--- src/rtl/iss_sched_pkg.sv ---
// iss_sched_pkg: decoded instruction format shared by the issue scheduler and its bus
package iss_sched_pkg;
    typedef struct packed {
        logic       branch_inst;
        logic       jmp_inst;
        logic       load_inst;
        logic       store_inst;
        logic       muldiv_inst;
        logic       alu_inst;
        logic       a_reg_valid;
        logic       b_reg_valid;
        logic [7:0] op;
        logic [4:0] rd;
    } dec_inst_t;
endpackage

--- src/rtl/iss_sched_if.sv ---
// iss_sched_if: IQ window, unit output ports and statistics of the issue scheduler
interface iss_sched_if #(
    parameter int W             = 4,
    parameter int NUM_ALU       = 2,
    parameter int ROB_DEPTHLOG2 = 4
);
    import iss_sched_pkg::*;
    localparam int NU = NUM_ALU + 3;
    localparam int CW = $clog2(W + 1);
    typedef struct packed {
        dec_inst_t                inst;
        logic [ROB_DEPTHLOG2-1:0] rob_slot;
    } iq_entry_t;
    logic                     flush;
    logic [W-1:0]             iq_valid;
    iq_entry_t                iq_entry [W];
    logic [W-1:0]             a_ok;
    logic [W-1:0]             b_ok;
    logic [31:0]              a_val [W];
    logic [31:0]              b_val [W];
    logic                     iq_consume_en;
    logic [CW-1:0]            iq_consume_cnt;
    logic [NU-1:0]            out_valid;
    logic [NU-1:0]            out_ready;
    logic [ROB_DEPTHLOG2-1:0] out_slot [NU];
    logic [31:0]              out_a [NU];
    logic [31:0]              out_b [NU];
    dec_inst_t                out_inst [NU];
    logic [31:0]              stat_issued;
    logic [31:0]              stat_stall;
    modport master (
        output flush, iq_valid, iq_entry, a_ok, b_ok, a_val, b_val, out_ready,
        input  iq_consume_en, iq_consume_cnt, out_valid, out_slot, out_a, out_b, out_inst,
               stat_issued, stat_stall
    );
    modport slave (
        input  flush, iq_valid, iq_entry, a_ok, b_ok, a_val, b_val, out_ready,
        output iq_consume_en, iq_consume_cnt, out_valid, out_slot, out_a, out_b, out_inst,
               stat_issued, stat_stall
    );
endinterface

--- src/rtl/iss_sched.sv ---
// iss_sched: in-order issue from a W-slot IQ window onto branch/LS/MUL/ALU ports
module iss_sched
    import iss_sched_pkg::*;
#(
    parameter int W             = 4,
    parameter bit ALU_ON_MUL    = 1'b1,
    parameter int NUM_ALU       = 2,
    parameter int ROB_DEPTHLOG2 = 4
) (
    input  logic       clock,
    input  logic       reset_n,
    iss_sched_if.slave bus
);
    localparam int NU = NUM_ALU + 3;
    localparam int CW = $clog2(W + 1);
    localparam int SW = (W > 1) ? $clog2(W) : 1;
    localparam int PW = $clog2(NU + 1);
    localparam logic [PW-1:0] NONE = PW'(NU);

    logic [NU-1:0]            valid_q;
    logic [ROB_DEPTHLOG2-1:0] slot_q [NU];
    logic [31:0]              a_q [NU];
    logic [31:0]              b_q [NU];
    dec_inst_t                inst_q [NU];
    logic [31:0]              issued_q;
    logic [31:0]              stall_q;

    logic [NU-1:0] free;
    logic [NU-1:0] ld;
    logic [SW-1:0] src [NU];
    logic [CW-1:0] cnt;
    logic [CW-1:0] cnt_o;
    logic [W:0]    vext;
    logic          stop;
    logic          opnd;
    logic [PW-1:0] pick;
    dec_inst_t     e;

    assign free = ~valid_q | bus.out_ready;
    assign vext = {1'b0, bus.iq_valid};

    // In-order scan: each slot claims one free, not-yet-claimed port or halts the scan
    always_comb begin
        ld   = '0;
        cnt  = '0;
        stop = 1'b0;
        pick = NONE;
        opnd = 1'b0;
        e    = '0;
        for (int u = 0; u < NU; u++) src[u] = '0;
        for (int i = 0; i < W; i++) begin
            e    = bus.iq_entry[i].inst;
            pick = NONE;
            if (e.branch_inst || e.jmp_inst)
                pick = (vext[i+1] && free[0] && !ld[0]) ? PW'(0) : NONE;
            else if (e.load_inst || e.store_inst)
                pick = (free[1] && !ld[1]) ? PW'(1) : NONE;
            else if (e.muldiv_inst)
                pick = (free[2] && !ld[2]) ? PW'(2) : NONE;
            else if (e.alu_inst) begin
                for (int k = NU - 1; k >= 3; k--)
                    if (free[k] && !ld[k]) pick = PW'(k);
                if (pick == NONE && ALU_ON_MUL && free[2] && !ld[2]) pick = PW'(2);
            end
            opnd = (bus.a_ok[i] | ~e.a_reg_valid) & (bus.b_ok[i] | ~e.b_reg_valid);
            if (!bus.iq_valid[i] || !opnd || pick == NONE) stop = 1'b1;
            if (!stop) begin
                ld[pick]  = 1'b1;
                src[pick] = SW'(i);
                cnt       = cnt + CW'(1);
            end
        end
    end

    // Flush and reset suppress popping; loads below are gated by the same flush
    assign cnt_o              = (bus.flush || !reset_n) ? '0 : cnt;
    assign bus.iq_consume_cnt = cnt_o;
    assign bus.iq_consume_en  = |cnt_o;

    // Port registers: flush clears, issue loads, handshake drains, otherwise hold
    always_ff @(posedge clock or negedge reset_n) begin
        if (!reset_n) begin
            valid_q  <= '0;
            issued_q <= '0;
            stall_q  <= '0;
            for (int u = 0; u < NU; u++) begin
                slot_q[u] <= '0;
                a_q[u]    <= '0;
                b_q[u]    <= '0;
                inst_q[u] <= '0;
            end
        end else begin
            for (int u = 0; u < NU; u++) begin
                if (bus.flush)
                    valid_q[u] <= 1'b0;
                else if (ld[u]) begin
                    valid_q[u] <= 1'b1;
                    slot_q[u]  <= bus.iq_entry[src[u]].rob_slot;
                    inst_q[u]  <= bus.iq_entry[src[u]].inst;
                    a_q[u]     <= bus.a_val[src[u]];
                    b_q[u]     <= bus.b_val[src[u]];
                end else if (bus.out_ready[u])
                    valid_q[u] <= 1'b0;
            end
            issued_q <= issued_q + 32'(cnt_o);
            stall_q  <= stall_q + 32'(bus.iq_valid[0] && cnt_o == '0 && !bus.flush);
        end
    end

    assign bus.out_valid   = valid_q;
    assign bus.out_slot    = slot_q;
    assign bus.out_a       = a_q;
    assign bus.out_b       = b_q;
    assign bus.out_inst    = inst_q;
    assign bus.stat_issued = issued_q;
    assign bus.stat_stall  = stall_q;
endmodule

--- src/flat_wrapper.sv ---
// flat-port wrapper written by rule: the top's interface ports become plain ports
module iss_sched_flat import iss_sched_pkg::*;
#(
    parameter int W             = 4,
    parameter bit ALU_ON_MUL    = 1'b1,
    parameter int NUM_ALU       = 2,
    parameter int ROB_DEPTHLOG2 = 4
)
  (clock, reset_n, bus_flush, bus_iq_valid, bus_iq_entry, bus_a_ok, bus_b_ok, bus_a_val, bus_b_val, bus_out_ready, bus_iq_consume_en, bus_iq_consume_cnt, bus_out_valid, bus_out_slot, bus_out_a, bus_out_b, bus_out_inst, bus_stat_issued, bus_stat_stall);
  iss_sched_if #(.W(W), .NUM_ALU(NUM_ALU), .ROB_DEPTHLOG2(ROB_DEPTHLOG2)) bus_i ();
  input  logic clock;
  input  logic reset_n;
  input wire logic [$bits(bus_i.flush)-1:0] bus_flush;
  input wire logic [$bits(bus_i.iq_valid)-1:0] bus_iq_valid;
  input wire logic [$bits(bus_i.iq_entry)-1:0] bus_iq_entry;
  input wire logic [$bits(bus_i.a_ok)-1:0] bus_a_ok;
  input wire logic [$bits(bus_i.b_ok)-1:0] bus_b_ok;
  input wire logic [$bits(bus_i.a_val)-1:0] bus_a_val;
  input wire logic [$bits(bus_i.b_val)-1:0] bus_b_val;
  input wire logic [$bits(bus_i.out_ready)-1:0] bus_out_ready;
  output wire logic [$bits(bus_i.iq_consume_en)-1:0] bus_iq_consume_en;
  output wire logic [$bits(bus_i.iq_consume_cnt)-1:0] bus_iq_consume_cnt;
  output wire logic [$bits(bus_i.out_valid)-1:0] bus_out_valid;
  output wire logic [$bits(bus_i.out_slot)-1:0] bus_out_slot;
  output wire logic [$bits(bus_i.out_a)-1:0] bus_out_a;
  output wire logic [$bits(bus_i.out_b)-1:0] bus_out_b;
  output wire logic [$bits(bus_i.out_inst)-1:0] bus_out_inst;
  output wire logic [$bits(bus_i.stat_issued)-1:0] bus_stat_issued;
  output wire logic [$bits(bus_i.stat_stall)-1:0] bus_stat_stall;
  assign bus_i.flush = bus_flush;
  assign bus_i.iq_valid = bus_iq_valid;
  assign bus_i.iq_entry = {>>{bus_iq_entry}};
  assign bus_i.a_ok = bus_a_ok;
  assign bus_i.b_ok = bus_b_ok;
  assign bus_i.a_val = {>>{bus_a_val}};
  assign bus_i.b_val = {>>{bus_b_val}};
  assign bus_i.out_ready = bus_out_ready;
  assign bus_iq_consume_en = bus_i.iq_consume_en;
  assign bus_iq_consume_cnt = bus_i.iq_consume_cnt;
  assign bus_out_valid = bus_i.out_valid;
  assign bus_out_slot = {>>{bus_i.out_slot}};
  assign bus_out_a = {>>{bus_i.out_a}};
  assign bus_out_b = {>>{bus_i.out_b}};
  assign bus_out_inst = {>>{bus_i.out_inst}};
  assign bus_stat_issued = bus_i.stat_issued;
  assign bus_stat_stall = bus_i.stat_stall;
  iss_sched #(.W(W), .ALU_ON_MUL(ALU_ON_MUL), .NUM_ALU(NUM_ALU), .ROB_DEPTHLOG2(ROB_DEPTHLOG2)) u_core (.clock(clock), .reset_n(reset_n), .bus(bus_i));
endmodule
--- config.mk ---
export PLATFORM = asap7
export DESIGN_NAME = iss_sched_flat
export DESIGN_NICKNAME = d
export VERILOG_FILES = /design/src/rtl/iss_sched_pkg.sv /design/src/rtl/iss_sched_if.sv /design/src/rtl/iss_sched.sv /design/src/flat_wrapper.sv
export SDC_FILE = /design/constraint.sdc
export NUM_CORES = 2
export LEC_CHECK = 0
export ABC_CLOCK_PERIOD_IN_PS = 1300
export BUFFER_PORTS_ARGS = -buffer_cell BUFx2_ASAP7_75t_R
export CORE_MARGIN = 1
export CORE_UTILIZATION = 30
export CORNER = TC
export CTS_CLUSTER_DIAMETER = 40
export DETAILED_ROUTE_END_ITERATION = 7
export GPL_TIMING_DRIVEN = 0
export PLACE_DENSITY = 0.51
export SYNTH_ARGS = -nofsm -noshare
export SYNTH_HDL_FRONTEND = slang
export SYNTH_SLANG_ARGS = --single-unit
export TNS_END_PERCENT = 30
--- constraint.sdc ---
# times in ps, capacitances in fF
create_clock -name clock -period 1300 [get_ports clock]
set_input_delay 130 -clock clock [delete_from_list [all_inputs] [get_ports clock]]
set_output_delay 130 -clock clock [all_outputs]
set_load 5 [all_outputs]
--- asap7_excerpts/config.mk ---
# Some lines of asap7/config.mk
# The design's config.mk overrides what is set with ?=.
export DONT_USE_CELLS          = *x1p*_ASAP7* *xp*_ASAP7*
export DONT_USE_CELLS          += SDF* ICG*
export PLACE_DENSITY ?= 0.60
export MIN_ROUTING_LAYER       ?= M2
export MIN_CLK_ROUTING_LAYER   ?= M4
export MAX_ROUTING_LAYER       ?= M7
--- asap7_excerpts/tech.lef ---
# Some lines of asap7/lef/asap7_tech_1x_201209.lef
LAYER M1
  TYPE ROUTING ;
  DIRECTION VERTICAL ;
  PITCH 0.036 ;
  WIDTH 0.018 ;
END M1
LAYER M2
  TYPE ROUTING ;
  DIRECTION HORIZONTAL ;
  WIDTH 0.018 ;
  PITCH 0.045 0.036 ;
END M2
LAYER M3
  TYPE ROUTING ;
  DIRECTION VERTICAL ;
  PITCH 0.036 ;
  WIDTH 0.018 ;
END M3
LAYER M4
  TYPE ROUTING ;
  DIRECTION HORIZONTAL ;
  PITCH 0.048 ;
  WIDTH 0.024 ;
END M4
LAYER M5
  TYPE ROUTING ;
  DIRECTION VERTICAL ;
  PITCH 0.048 ;
  WIDTH 0.024 ;
END M5
LAYER M6
  TYPE ROUTING ;
  DIRECTION HORIZONTAL ;
  PITCH 0.064 ;
  WIDTH 0.032 ;
END M6
LAYER M7
  TYPE ROUTING ;
  DIRECTION VERTICAL ;
  PITCH 0.064 ;
  WIDTH 0.032 ;
  TYPE ROUTING ;
  DIRECTION VERTICAL ;
END M7
# Some lines of asap7/lef/asap7sc7p5t_28_R_1x_220121a.lef
SITE asap7sc7p5t
  CLASS CORE ;
  SIZE 0.054 BY 0.270 ;
END asap7sc7p5t
--- asap7_excerpts/setRC.tcl ---
# Some lines of asap7/setRC.tcl
# kohm/um and fF/um, for estimates until the routed wires are extracted.
set_layer_rc -layer M2 -resistance 4.62311E-02 -capacitance 1.84542E-01
set_layer_rc -layer M3 -resistance 3.63251E-02 -capacitance 1.53955E-01
set_layer_rc -layer M4 -resistance 2.03083E-02 -capacitance 1.89434E-01
set_layer_rc -layer M5 -resistance 1.93005E-02 -capacitance 1.71593E-01
set_layer_rc -layer M6 -resistance 1.18619E-02 -capacitance 1.76146E-01
set_layer_rc -layer M7 -resistance 1.25311E-02 -capacitance 1.47030E-01
set_wire_rc -signal -resistance 3.23151E-02 -capacitance 1.73323E-01
set_wire_rc -clock -resistance 5.13971E-02 -capacitance 1.44549E-01
--- asap7_excerpts/cells.lib ---
/* Parts of the Liberty data used for synthesis and timing (excerpt, values as in the source). It
   holds, for a selection of cell families, the type with the most instances after synthesis. It
   also covers part of the worst setup path after synthesis. Some of that path's arcs have their
   delay table, in full. Where several tables fit an arc's edges, the slowest sets its delay; tables
   that set no delay on this path are left out. All files have the units and conditions of the
   first. Everything else is left out. */
/* asap7/lib/NLDM/asap7sc7p5t_AO_RVT_TT_nldm_211120.lib.gz */
library (asap7sc7p5t_AO_RVT_TT_nldm_211120) {
  delay_model : table_lookup;
  capacitive_load_unit (1,ff);
  leakage_power_unit : "1pW";
  time_unit : "1ps";
  voltage_unit : "1V";
  nom_temperature : 25;
  nom_voltage : 0.7;
  operating_conditions (PVT_0P7V_25C) {
    process : 1;
    temperature : 25;
    voltage : 0.7;
  }
  lu_table_template (delay_template_7x7_x1) {
    variable_1 : input_net_transition;
    variable_2 : total_output_net_capacitance;
  }
  cell (AO21x1_ASAP7_75t_R) {
    area : 0.08748;
    leakage_power () {
      value : 121.333;
    }
    pin (Y) {
      direction : output;
      function : "(A1 * A2) + (B)";
    }
    pin (A1) {
      direction : input;
      capacitance : 0.556025;
    }
    pin (A2) {
      direction : input;
      capacitance : 0.57002;
    }
    pin (B) {
      direction : input;
      capacitance : 0.570737;
    }
  }
  cell (AO21x2_ASAP7_75t_R) {
    area : 0.10206;
    pin (Y) {
      direction : output;
      function : "(A1 * A2) + (B)";
      timing () {
        related_pin : "B";
        timing_sense : positive_unate;
        timing_type : combinational;
        when : "(!A1 * A2)";
        cell_fall (delay_template_7x7_x1) {
          index_1 ("5, 10, 20, 40, 80, 160, 320");
          index_2 ("1.44, 2.88, 5.76, 11.52, 23.04, 46.08, 92.16");
          values ( \
            "25.3696, 28.8538, 34.6081, 44.69, 63.7281, 101.22, 175.987", \
            "26.6295, 30.1124, 35.8648, 45.9498, 64.9904, 102.484, 177.252", \
            "29.1894, 32.6963, 38.4512, 48.5355, 67.5817, 105.079, 179.854", \
            "34.1224, 37.5864, 43.2999, 53.4148, 72.4574, 109.941, 184.702", \
            "41.351, 45.0152, 50.9748, 61.3728, 80.532, 118.021, 192.775", \
            "52.1815, 56.1485, 62.4255, 72.9773, 92.2579, 129.884, 204.626", \
            "67.6085, 72.0037, 78.7969, 89.6165, 109.178, 146.751, 221.601" \
          );
        }
      }
    }
    pin (A1) {
      direction : input;
      capacitance : 0.556339;
    }
    pin (A2) {
      direction : input;
      capacitance : 0.5718;
    }
    pin (B) {
      direction : input;
      capacitance : 0.572446;
    }
  }
}
/* asap7/lib/NLDM/asap7sc7p5t_INVBUF_RVT_TT_nldm_220122.lib.gz */
library (asap7sc7p5t_INVBUF_RVT_TT_nldm_211120) {
  lu_table_template (delay_template_7x7_x1) {
    variable_1 : input_net_transition;
    variable_2 : total_output_net_capacitance;
  }
  cell (BUFx2_ASAP7_75t_R) {
    area : 0.0729;
    leakage_power () {
      value : 136.426;
    }
    pin (Y) {
      direction : output;
      function : "A";
    }
    pin (A) {
      direction : input;
      capacitance : 0.534279;
    }
  }
  cell (BUFx6f_ASAP7_75t_R) {
    area : 0.1458;
    pin (Y) {
      direction : output;
      function : "A";
      timing () {
        related_pin : "A";
        timing_sense : positive_unate;
        timing_type : combinational;
        cell_fall (delay_template_7x7_x1) {
          index_1 ("5, 10, 20, 40, 80, 160, 320");
          index_2 ("2.88, 5.76, 11.52, 23.04, 46.08, 92.16, 184.32");
          values ( \
            "15.8558, 18.1043, 21.8641, 28.5753, 41.4033, 66.7055, 117.228", \
            "17.6858, 19.9362, 23.7036, 30.4251, 43.2495, 68.5685, 119.083", \
            "21.2604, 23.4789, 27.2467, 33.9522, 46.7578, 72.028, 122.543", \
            "27.2737, 29.6023, 33.501, 40.2615, 53.0502, 78.4474, 128.971", \
            "35.5785, 38.1133, 42.1747, 49.1103, 61.9839, 87.2891, 137.748", \
            "46.8189, 49.6562, 54.0969, 61.3466, 74.2953, 99.6163, 150.213", \
            "62.2754, 65.5446, 70.569, 78.3292, 91.6669, 116.761, 167" \
          );
        }
      }
    }
    pin (A) {
      direction : input;
      capacitance : 1.20287;
    }
  }
  cell (INVx1_ASAP7_75t_R) {
    area : 0.04374;
    leakage_power () {
      value : 51.1588;
    }
    pin (Y) {
      direction : output;
      function : "!A";
    }
    pin (A) {
      direction : input;
      capacitance : 0.619928;
    }
  }
}
/* asap7/lib/NLDM/asap7sc7p5t_SEQ_RVT_TT_nldm_220123.lib */
library (asap7sc7p5t_SEQ_RVT_TT_nldm_220123) {
  cell (DFFASRHQNx1_ASAP7_75t_R) {
    area : 0.37908;
    leakage_power () {
      value : 288.555;
    }
    pin (QN) {
      direction : output;
      function : "IQN";
    }
    pin (CLK) {
      direction : input;
      capacitance : 0.462899;
    }
    pin (D) {
      direction : input;
      capacitance : 0.561679;
    }
    pin (RESETN) {
      direction : input;
      capacitance : 0.73979;
    }
    pin (SETN) {
      direction : input;
      capacitance : 1.07945;
    }
    ff (IQN,IQNN) {
      clear : "!SETN";
      clocked_on : "CLK";
      next_state : "!D";
      preset : "!RESETN";
    }
  }
}
/* asap7/lib/NLDM/asap7sc7p5t_SIMPLE_RVT_TT_nldm_211120.lib.gz */
library (asap7sc7p5t_SIMPLE_RVT_TT_nldm_211120) {
  lu_table_template (delay_template_7x7_x1) {
    variable_1 : input_net_transition;
    variable_2 : total_output_net_capacitance;
  }
  cell (AND3x2_ASAP7_75t_R) {
    area : 0.10206;
    pin (Y) {
      direction : output;
      function : "(A * B * C)";
      timing () {
        related_pin : "B";
        timing_sense : positive_unate;
        timing_type : combinational;
        cell_fall (delay_template_7x7_x1) {
          index_1 ("5, 10, 20, 40, 80, 160, 320");
          index_2 ("1.44, 2.88, 5.76, 11.52, 23.04, 46.08, 92.16");
          values ( \
            "16.9553, 19.8918, 25.0003, 34.5848, 53.4167, 90.9173, 165.796", \
            "18.847, 21.6752, 26.7911, 36.3883, 55.2168, 92.7217, 167.61", \
            "22.4304, 25.3431, 30.47, 39.9331, 58.9039, 96.4113, 171.303", \
            "28.5514, 31.5781, 36.7727, 46.3857, 65.224, 102.691, 177.595", \
            "36.8489, 40.1069, 45.4932, 55.1912, 74.0756, 111.565, 186.444", \
            "48.0033, 51.6298, 57.3868, 67.2389, 86.1811, 123.704, 198.552", \
            "62.7836, 66.9423, 73.2449, 83.6637, 102.634, 140.023, 215.046" \
          );
        }
      }
    }
    pin (A) {
      direction : input;
      capacitance : 0.590458;
    }
    pin (B) {
      direction : input;
      capacitance : 0.550805;
    }
    pin (C) {
      direction : input;
      capacitance : 0.584114;
    }
  }
}
After elaboration in Yosys (flattened, before gate mapping). Index checks and enable logic that the tools add are counted.

Register bits after elaboration: 514.

Add/sub/neg operators: 5. Order comparisons: 19. Equality and inequality tests: 8. Muxes and demuxes: 145. Bitwise operators: 38. Reduce and logical (&&, ||, !) cells: 86.

Operator list (count): $bmux 32 s2 (10); $mux 32 (20); $bmux 25 s2 (5); $mux 25 (10); $mux 3 (55); $logic_and 1x1->1 (33); $add 32x1->32 (1); $add 32x3->32 (1); $mux 1 (28); $eq 3x3->1 const B (8); $logic_not 1->1 (24); $mux 10 (2); $mux 5 (4); $or 5x5->5 (4); $demux 2 s3 (3); $logic_or 1x1->1 (17); $lt 3x4->1 const B (4); $ge 3x3->1 const B (5); $not 2->3 (5); $reduce_bool 3->1 (5); $demux 1 s3 (4); $ge 3x1->1 const B (4); $ge 4x4->1 const B (3); $lt 4x1->1 const B (3); 15 further kinds (43).

Depth between registers and ports, before layout.
Word-level depth: 91. Gate-level depth with buffers: 26. Mapped depth without buffers: 20.

Least setup slack after synthesis. No wires, ideal clock.

Kind: input-to-reg. From: input bus_iq_entry[95]. To: register u_core.issued_q[30] (netlist: u_core.bus.stat_issued[30]). Arrival time: 834.4 ps. Setup slack: 437.0 ps. Stages on the path: 26. Buffers on the path: 6. Cell sequence: BUFx4f > OA21x2 > AO32x1 > AO21x2 > OR3x1 > AO221x1 > BUFx6f > AND3x2 > OR4x1 > BUFx3 > AO32x1 > AO21x1 > OR3x1 > BUFx3 > AO21x1 > OA211x2 > NOR2x1 > OA211x2 > BUFx2 > AND2x2 > FAx1 > INVx1 > MAJx2 > BUFx6f > AND4x1 > XNOR2x1.

Longest elaborated chain between the ends: 74. Elaborated cells on any way between the ends: 122. Those cells by class: add/sub (4); order compare (6); eq/ne (7); mux (62); bitwise (2); reduce/logical (41).

Ends and longest elaborated chain: start, declared (line flat_wrapper.sv:15) `input wire logic [$bits(bus_i.iq_entry)-1:0] bus_iq_entry;`; $mux 3 (*) (line iss_sched.sv:58) `else if (e.muldiv_inst)`; $mux 3 (*) (line iss_sched.sv:56) `else if (e.load_inst || e.store_inst)`; $mux 3 (*) (line iss_sched.sv:54) `if (e.branch_inst || e.jmp_inst)`; $lt 3x4->1 (not written as such) or $ge 3x1->1 (tied branches) (line iss_sched.sv:68) `ld[pick] = 1'b1;`; $logic_and 1x1->1 (not written as such) (line iss_sched.sv:68); $mux 1 (not written as such) (line iss_sched.sv:68); $demux 1 s3 (line iss_sched.sv:68); $mux 5 (line iss_sched.sv:67) `if (!stop) begin`; [59 not listed]; $mux 3 (line iss_sched.sv:54); $eq 3x3->1 (line iss_sched.sv:66) `if (!bus.iq_valid[i] || !opnd || pick == NONE) stop = 1'b1;`; $logic_or 1x1->1 (line iss_sched.sv:66); $mux 1 (line iss_sched.sv:66); $mux 3 (*) (line iss_sched.sv:67); $mux 3 (*) (line iss_sched.sv:76) `assign cnt_o = (bus.flush || !reset_n) ? '0 : cnt;`; named net bus_iq_consume_cnt[0] (line flat_wrapper.sv:22) `output wire logic [$bits(bus_i.iq_consume_cnt)-1:0] bus_iq_consume_cnt;`; $add 32x3->32 (*) (line iss_sched.sv:105) `issued_q <= issued_q + 32'(cnt_o);`; end signal, assigned (line iss_sched.sv:105); end, declared (line iss_sched.sv:25) `logic [31:0] issued_q;`.

Mark *: on every way through the listed nets, which the timed path passes. The rest lies on a longest branch. The select of a mux whose other input is x is not followed. A chain may end at the register's enable or synchronous reset.

Final worst setup path.
From: register u_core.valid_q[4] (netlist: u_core.bus.out_valid[4]). To: output bus_iq_consume_cnt[0].

Longest elaborated chain between the ends: 85. Elaborated cells on any way between the ends: 133. Those cells by class: add/sub (3); order compare (6); eq/ne (8); mux (70); bitwise (4); reduce/logical (42).

Ends and longest elaborated chain: start, declared (line iss_sched.sv:20) `logic [NU-1:0] valid_q;`; start signal, assigned (line iss_sched.sv:83) `valid_q <= '0;`; start signal, assigned by index (line iss_sched.sv:95) `valid_q[u] <= 1'b0;`; start signal, assigned by index (line iss_sched.sv:97) `valid_q[u] <= 1'b1;`; $not 5->5 (*) (line iss_sched.sv:39) `assign free = ~valid_q | bus.out_ready;`; $or 5x5->5 (*) (line iss_sched.sv:39); $mux 1 (line iss_sched.sv:62) `if (free[k] && !ld[k]) pick = PW'(k);`; $mux 3 (line iss_sched.sv:62); $mux 3 (line iss_sched.sv:60) `else if (e.alu_inst) begin`; $mux 3 (line iss_sched.sv:58); $mux 3 (line iss_sched.sv:56); $mux 3 (line iss_sched.sv:54); [69 not listed]; $mux 3 (line iss_sched.sv:58); $mux 3 (line iss_sched.sv:56); $mux 3 (line iss_sched.sv:54); $eq 3x3->1 (line iss_sched.sv:66); $logic_or 1x1->1 (line iss_sched.sv:66); $mux 1 (line iss_sched.sv:66); $mux 3 (*) (line iss_sched.sv:67); $mux 3 (*) (line iss_sched.sv:76); end, declared (line flat_wrapper.sv:22).

Mark *: on every way between the ends. The rest lies on a longest branch, timed or not. The select of a mux whose other input is x is not followed.

Use of the excerpt's cells after synthesis.
Instances and area: AO21x1 (count 677, total area 59.224 µm²); INVx1 (count 557, total area 24.363 µm²); DFFASRHQNx1 (count 514, total area 194.847 µm²); BUFx2 (count 380, total area 27.702 µm²); BUFx6f (count 3, total area 0.437 µm²); AND3x2 (count 1, total area 0.102 µm²); AO21x2 (count 1, total area 0.102 µm²); other types (38) (count 2221, total area 242.990 µm²); total (count 4354, total area 549.768 µm²).

Slew, load and delay along the worst setup path after synthesis. No wires, ideal clock.

Kind: input-to-reg. Arrival at the input port: 130.0 ps.

Arc by arc: BUFx4f (pins A -> Y, transitions fall -> fall, input slew 0.0 ps, fanout 8, load 5.87 fF, arc delay 19.0 ps, arrival at the output 149.0 ps); OA21x2 (pins B -> Y, transitions fall -> fall, input slew 14.5 ps, fanout 3, load 1.57 fF, arc delay 20.6 ps, arrival at the output 169.6 ps); AO32x1 (pins A3 -> Y, transitions fall -> fall, input slew 12.6 ps, fanout 2, load 1.70 fF, arc delay 36.4 ps, arrival at the output 206.0 ps); AO21x2 (pins B -> Y, transitions fall -> fall, input slew 18.3 ps, fanout 6, load 3.14 fF, arc delay 32.8 ps, arrival at the output 238.8 ps); OR3x1 (pins A -> Y, transitions fall -> fall, input slew 17.0 ps, fanout 3, load 1.64 fF, arc delay 33.2 ps, arrival at the output 272.0 ps); AO221x1 (pins B1 -> Y, transitions fall -> fall, input slew 18.1 ps, fanout 1, load 1.20 fF, arc delay 32.7 ps, arrival at the output 304.7 ps); BUFx6f (pins A -> Y, transitions fall -> fall, input slew 15.5 ps, fanout 7, load 5.29 fF, arc delay 21.5 ps, arrival at the output 326.2 ps); AND3x2 (pins B -> Y, transitions fall -> fall, input slew 10.8 ps, fanout 3, load 1.95 fF, arc delay 20.1 ps, arrival at the output 346.3 ps); OR4x1 (pins D -> Y, transitions fall -> fall, input slew 11.0 ps, fanout 1, load 0.63 fF, arc delay 37.4 ps, arrival at the output 383.7 ps); BUFx3 (pins A -> Y, transitions fall -> fall, input slew 13.5 ps, fanout 9, load 4.64 fF, arc delay 24.2 ps, arrival at the output 407.9 ps); AO32x1 (pins B1 -> Y, transitions fall -> fall, input slew 15.1 ps, fanout 4, load 2.86 fF, arc delay 40.1 ps, arrival at the output 448.0 ps); AO21x1 (pins B -> Y, transitions fall -> fall, input slew 25.7 ps, fanout 2, load 1.11 fF, arc delay 27.5 ps, arrival at the output 475.5 ps); [2 not listed]; AO21x1 (pins A2 -> Y, transitions fall -> fall, input slew 15.1 ps, fanout 1, load 0.52 fF, arc delay 21.0 ps, arrival at the output 548.6 ps); OA211x2 (pins A2 -> Y, transitions fall -> fall, input slew 8.9 ps, fanout 3, load 2.12 fF, arc delay 34.5 ps, arrival at the output 583.1 ps); NOR2x1 (pins B -> Y, transitions fall -> rise, input slew 17.9 ps, fanout 3, load 1.51 fF, arc delay 15.5 ps, arrival at the output 598.6 ps); OA211x2 (pins A1 -> Y, transitions rise -> rise, input slew 19.7 ps, fanout 1, load 0.53 fF, arc delay 27.8 ps, arrival at the output 626.4 ps); BUFx2 (pins A -> Y, transitions rise -> rise, input slew 10.4 ps, fanout 3, load 6.47 fF, arc delay 29.9 ps, arrival at the output 656.3 ps); AND2x2 (pins B -> Y, transitions rise -> rise, input slew 31.9 ps, fanout 1, load 1.49 fF, arc delay 27.3 ps, arrival at the output 683.6 ps); FAx1 (pins CI -> CON, transitions rise -> fall, input slew 13.2 ps, fanout 2, load 1.59 fF, arc delay 21.9 ps, arrival at the output 705.5 ps); INVx1 (pins A -> Y, transitions fall -> rise, input slew 41.0 ps, fanout 1, load 0.60 fF, arc delay 15.0 ps, arrival at the output 720.5 ps); MAJx2 (pins A -> Y, transitions rise -> rise, input slew 16.6 ps, fanout 6, load 4.04 fF, arc delay 32.1 ps, arrival at the output 752.6 ps); BUFx6f (pins A -> Y, transitions rise -> rise, input slew 24.9 ps, fanout 10, load 6.31 fF, arc delay 23.8 ps, arrival at the output 776.4 ps); AND4x1 (pins C -> Y, transitions rise -> rise, input slew 13.9 ps, fanout 1, load 1.51 fF, arc delay 35.3 ps, arrival at the output 811.7 ps); XNOR2x1 (pins B -> Y, transitions rise -> rise, input slew 21.8 ps, fanout 1, load 0.56 fF, arc delay 22.7 ps, arrival at the output 834.4 ps).

Arrival time: 834.4 ps. Required time: 1271.4 ps. Setup slack: 437.0 ps.

==> summary.txt <==
Clocking
  • CTS Root Cell: BUFx16f
  • Clock-pin transition on the worst setup and hold timing paths: approximately 15 ps
  • H-tree depth: 2
  • # clock sinks: a little over 500
  • Post_cts resized: 0
  • Post-CTS Setup Bufs: 0
  • Latest clock arrival within the worst-skew pair: 91 ps
  • Clk buf depth: 3
  • Num CTS Buffers: 36
  • TritonCTS clock tree: done
  • CTS Hold Bufs: 0

STA
  • Slew HR: 23.1%
  • Crit share post-route: 71.5%
  • Max Clock Freq: ~1100 MHz
  • Minimum clock period: 929 ps
  • PnR worst setup slack: about 370 ps
  • Final setup vio count: 0
  • Final slew viol count: 0
  • Setup tns final: 0 ps
  • Final Hold Fails: 0
  • Slew @ Worst Pin: roughly 250 ps
  • RSZ-0062 raised after global routing: no
  • Clk_skew: 7.55 ps

Floorplanning
  • Die area: around 2000 µm²
  • DIE WIDTH: 44.8 µm
  • IO Pins: approximately 900
  • Initial core utilization: around 30%
  • Die height: ~45 µm
  • Row Count: ~160
  • Core area: approximately 1800 µm²

Routing
  • M4 WL post-DR: a little over 4000 µm
  • Vias: ~54000
  • Top Metal Used: M7
  • Pre-antenna DRT Iters: 5
  • DRC Markers: 0
  • Vias per inst: slightly below 9
  • Total routed wirelength: between 20000 and 30000 µm
  • M2 wire length: ~9800 µm
  • Drt initial violations: 1507
  • WL M3: about 12000 µm
  • WL per Instance: roughly 4.5 µm
  • ANT nets after route: 0

Layout
  • Area Growth Syn to Fin: 21.9%
  • Proportion of layout cells with a drive suffix above 1: around 44%
  • Most frequent cells in the layout: BUFx2 (1271), AO21x1 (677), INVx1 (557)
  • Finished Core Util: a little under two fifths
  • Commonest non-fill, non-tap cell in the layout: BUFx2
  • N_diodes: 0
  • Layout Nets: 6178
  • Final std cells w/o fill: about 6200

Setup path
  • Crit path required time: 1170 ps
  • Worst Setup Start Kind: register
  • CP Data Arrival Time: between 700 and 800 ps
  • Critical path cell sequence: OR4x1, AND4x2, AOI21x1, OA31x2, AO221x1, BUFx6f, AOI21x1, OR4x1, BUFx3, AO32x1, AO21x1, OR3x1, BUFx3, AO21x1, OA211x2, NOR2x1, OA211x2, BUFx2, BUFx2
  • Critical path's top delay family: compound AO/OA/AOI/OAI gates
  • Max Fanout on Critical Path: 9
  • Crit end category: primary output
  • CP bufs+invs: 5
  • CP max stage cell: DFFASRHQNx1
  • WS Path Type: register to primary output
  • CP max stage delay: roughly 82 ps

Yosys
  • Post-Syn Instances: between 4000 and 5000
  • Post-synthesis async set-or-reset flop share: 100%
  • Synth Flop Type: DFFASRHQNx1
  • Flops & latches, synth: 514
  • Syn_area_per_cell: about 0.13 µm²
  • Distinct cells, synth: 45
  • Synth Cell Area: 550 µm²
  • Seq/Total Area, Yosys: 35.4%
  • Synth warn: 1

Placed design
  • Final RePlAce weighted congestion: about 0.61
  • Detailed placer's ending HPWL: ~21000 µm
  • Dpl cells: a little over 6000
  • Setup WS pre-CTS: 328 ps
  • IO Port Bufs: 890

Power
  • PwrDens: between 2000 and 2500 nW/µm²
  • Worst vdd rail ir drop: 1.81 mV
  • Leak pwr: ~600 nW
  • Total power: 1.56 mW

GRT
  • Total GRT Usage: between 10% and 20%
  • Vias in the first global route: around 45000
  • Grt total ovfl: 0
  • First-pass GRT wire length: 36200 µm
  • Largest net degree at the start of global routing: 91

Status
  • Status: completed

Run
  • Max-cap violation count: 0

Min path
  • Hold crit path type: input port to async pin
[final cells by class]
type | instances | area, µm²
multi-input cells | 2877 | 300
tie cells | 514 | 22.5
inverters | 557 | 24.4
fillers | 9527 | 1150
repair buffers | 896 | 67.6
clock buffers | 49 | 17.6
flip-flops and latches | 514 | 195
well taps | 396 | 11.5
plain buffers | 405 | 30.2
clock inverters | 13 | 1.33
[per-stage QoR]
stage	instance area, µm²	hold WS, ps
global route	670	35.4
finish	670	39.9
floorplan	572	53.9
detailed placement	651	56.4
global placement	649	56.1
CTS	670	31.9
[metal layers]
layer | global-route usage [%] | up-vias
M1 | - | 17691
M3 | 30.0 | 5001
M5 | 5.10 | 27
M2 | 34.6 | 30600
M7 | 0.0853 | -
M6 | 0 | 9
M4 | 8.39 | 867
[registers in the layout, summed over array words and instances, names as in the netlist]
register	flops
u_core.bus.out_valid	5
u_core.bus.out_b	160
u_core.bus.out_slot	20
u_core.bus.out_a	160
u_core.bus.stat_stall	32
u_core.bus.stat_issued	32
u_core.bus.out_inst	105
[cell usage after synthesis (2+ instances only)]
master | number | area share [%]
NOR2x1 | 118 | 1.9
AND5x1 | 2 | 0.042
AOI21x1 | 17 | 0.36
OAI21x1 | 89 | 1.9
OR5x1 | 8 | 0.17
MAJx2 | 2 | 0.048
OA21x2 | 360 | 6.7
OA31x2 | 5 | 0.20
OR3x1 | 127 | 2.0
AO32x1 | 22 | 0.47
OAI22x1 | 77 | 2.0
AND4x1 | 19 | 0.35
AND2x2 | 205 | 3.3
XNOR2x2 | 53 | 1.5
OA22x2 | 75 | 2.0
INVx1 | 557 | 4.4
AOI211x1 | 3 | 0.095
OR4x1 | 28 | 0.52
XNOR2x1 | 8 | 0.25
OA211x2 | 193 | 4.1
BUFx2 | 380 | 5.0
AND3x1 | 192 | 3.1
BUFx6f | 3 | 0.080
AO211x2 | 4 | 0.17
BUFx5 | 3 | 0.064
BUFx4f | 2 | 0.042
NAND3x1 | 2 | 0.058
OA222x2 | 86 | 2.7
AO221x1 | 103 | 2.7
AO22x1 | 84 | 2.0
BUFx3 | 16 | 0.25
NAND2x1 | 117 | 1.9
DFFASRHQNx1 | 514 | 35
AO21x1 | 677 | 11
OR2x2 | 193 | 3.1
[worst register-to-register path, stage delays in order (launching register included)]
cell and delay, ps:
DFFASRHQNx1 82, OR4x1 56, AND4x2 31, AO21x2 34
OR3x1 36, AO221x1 34, BUFx6f 22, AOI21x1 27
OR4x1 31, BUFx2 52, NAND2x1 24, OR4x1 51
NOR2x1 28, NOR2x1 27, NAND2x1 84, INVx1 31
OR3x1 63, BUFx2 55, BUFx2 62, OA211x2 49
AO21x1 25
[worst paths after layout]
path / slack [ps] / cells past startpoint / to / from
setup / recovery: 371 / 19 / bus_iq_consume_cnt[0] / u_core.bus.out_valid[4]
hold / removal: 40 / 1 / u_core.bus.stat_issued[10] / reset_n
setup reg to reg: 387 / 20 / u_core.bus.out_a[110] / u_core.bus.out_valid[4]
hold reg to reg: 56 / 1 / u_core.bus.out_inst[15] / u_core.bus.out_inst[15]
max in group asynchronous: 967 / 3 / u_core.bus.out_b[70] / reset_n
min in group clock: 56 / 1 / u_core.bus.out_inst[15] / u_core.bus.out_inst[15]
[power by group]
| group | switching (mW) | leakage (nW) | internal, mW |
|---|---|---|---|
| logic | 0.350 | 478 | 0.196 |
| clock network | 0.200 | 29.9 | 0.307 |
| registers | 0.0288 | 87.4 | 0.482 |
| total | 0.579 | 595 | 0.986 |
[logic make-up after synthesis]
group	after synthesis	share of synthesized area (%)
fa+ha+maj	3	0.0849
flops	514	35.4
compound gates	1799	36.4
buf+inv	962	9.93
simple gates	1014	16.4
xor+xnor	61	1.80
other cells	1	0.00796
Power figures use the tool's default switching activity.
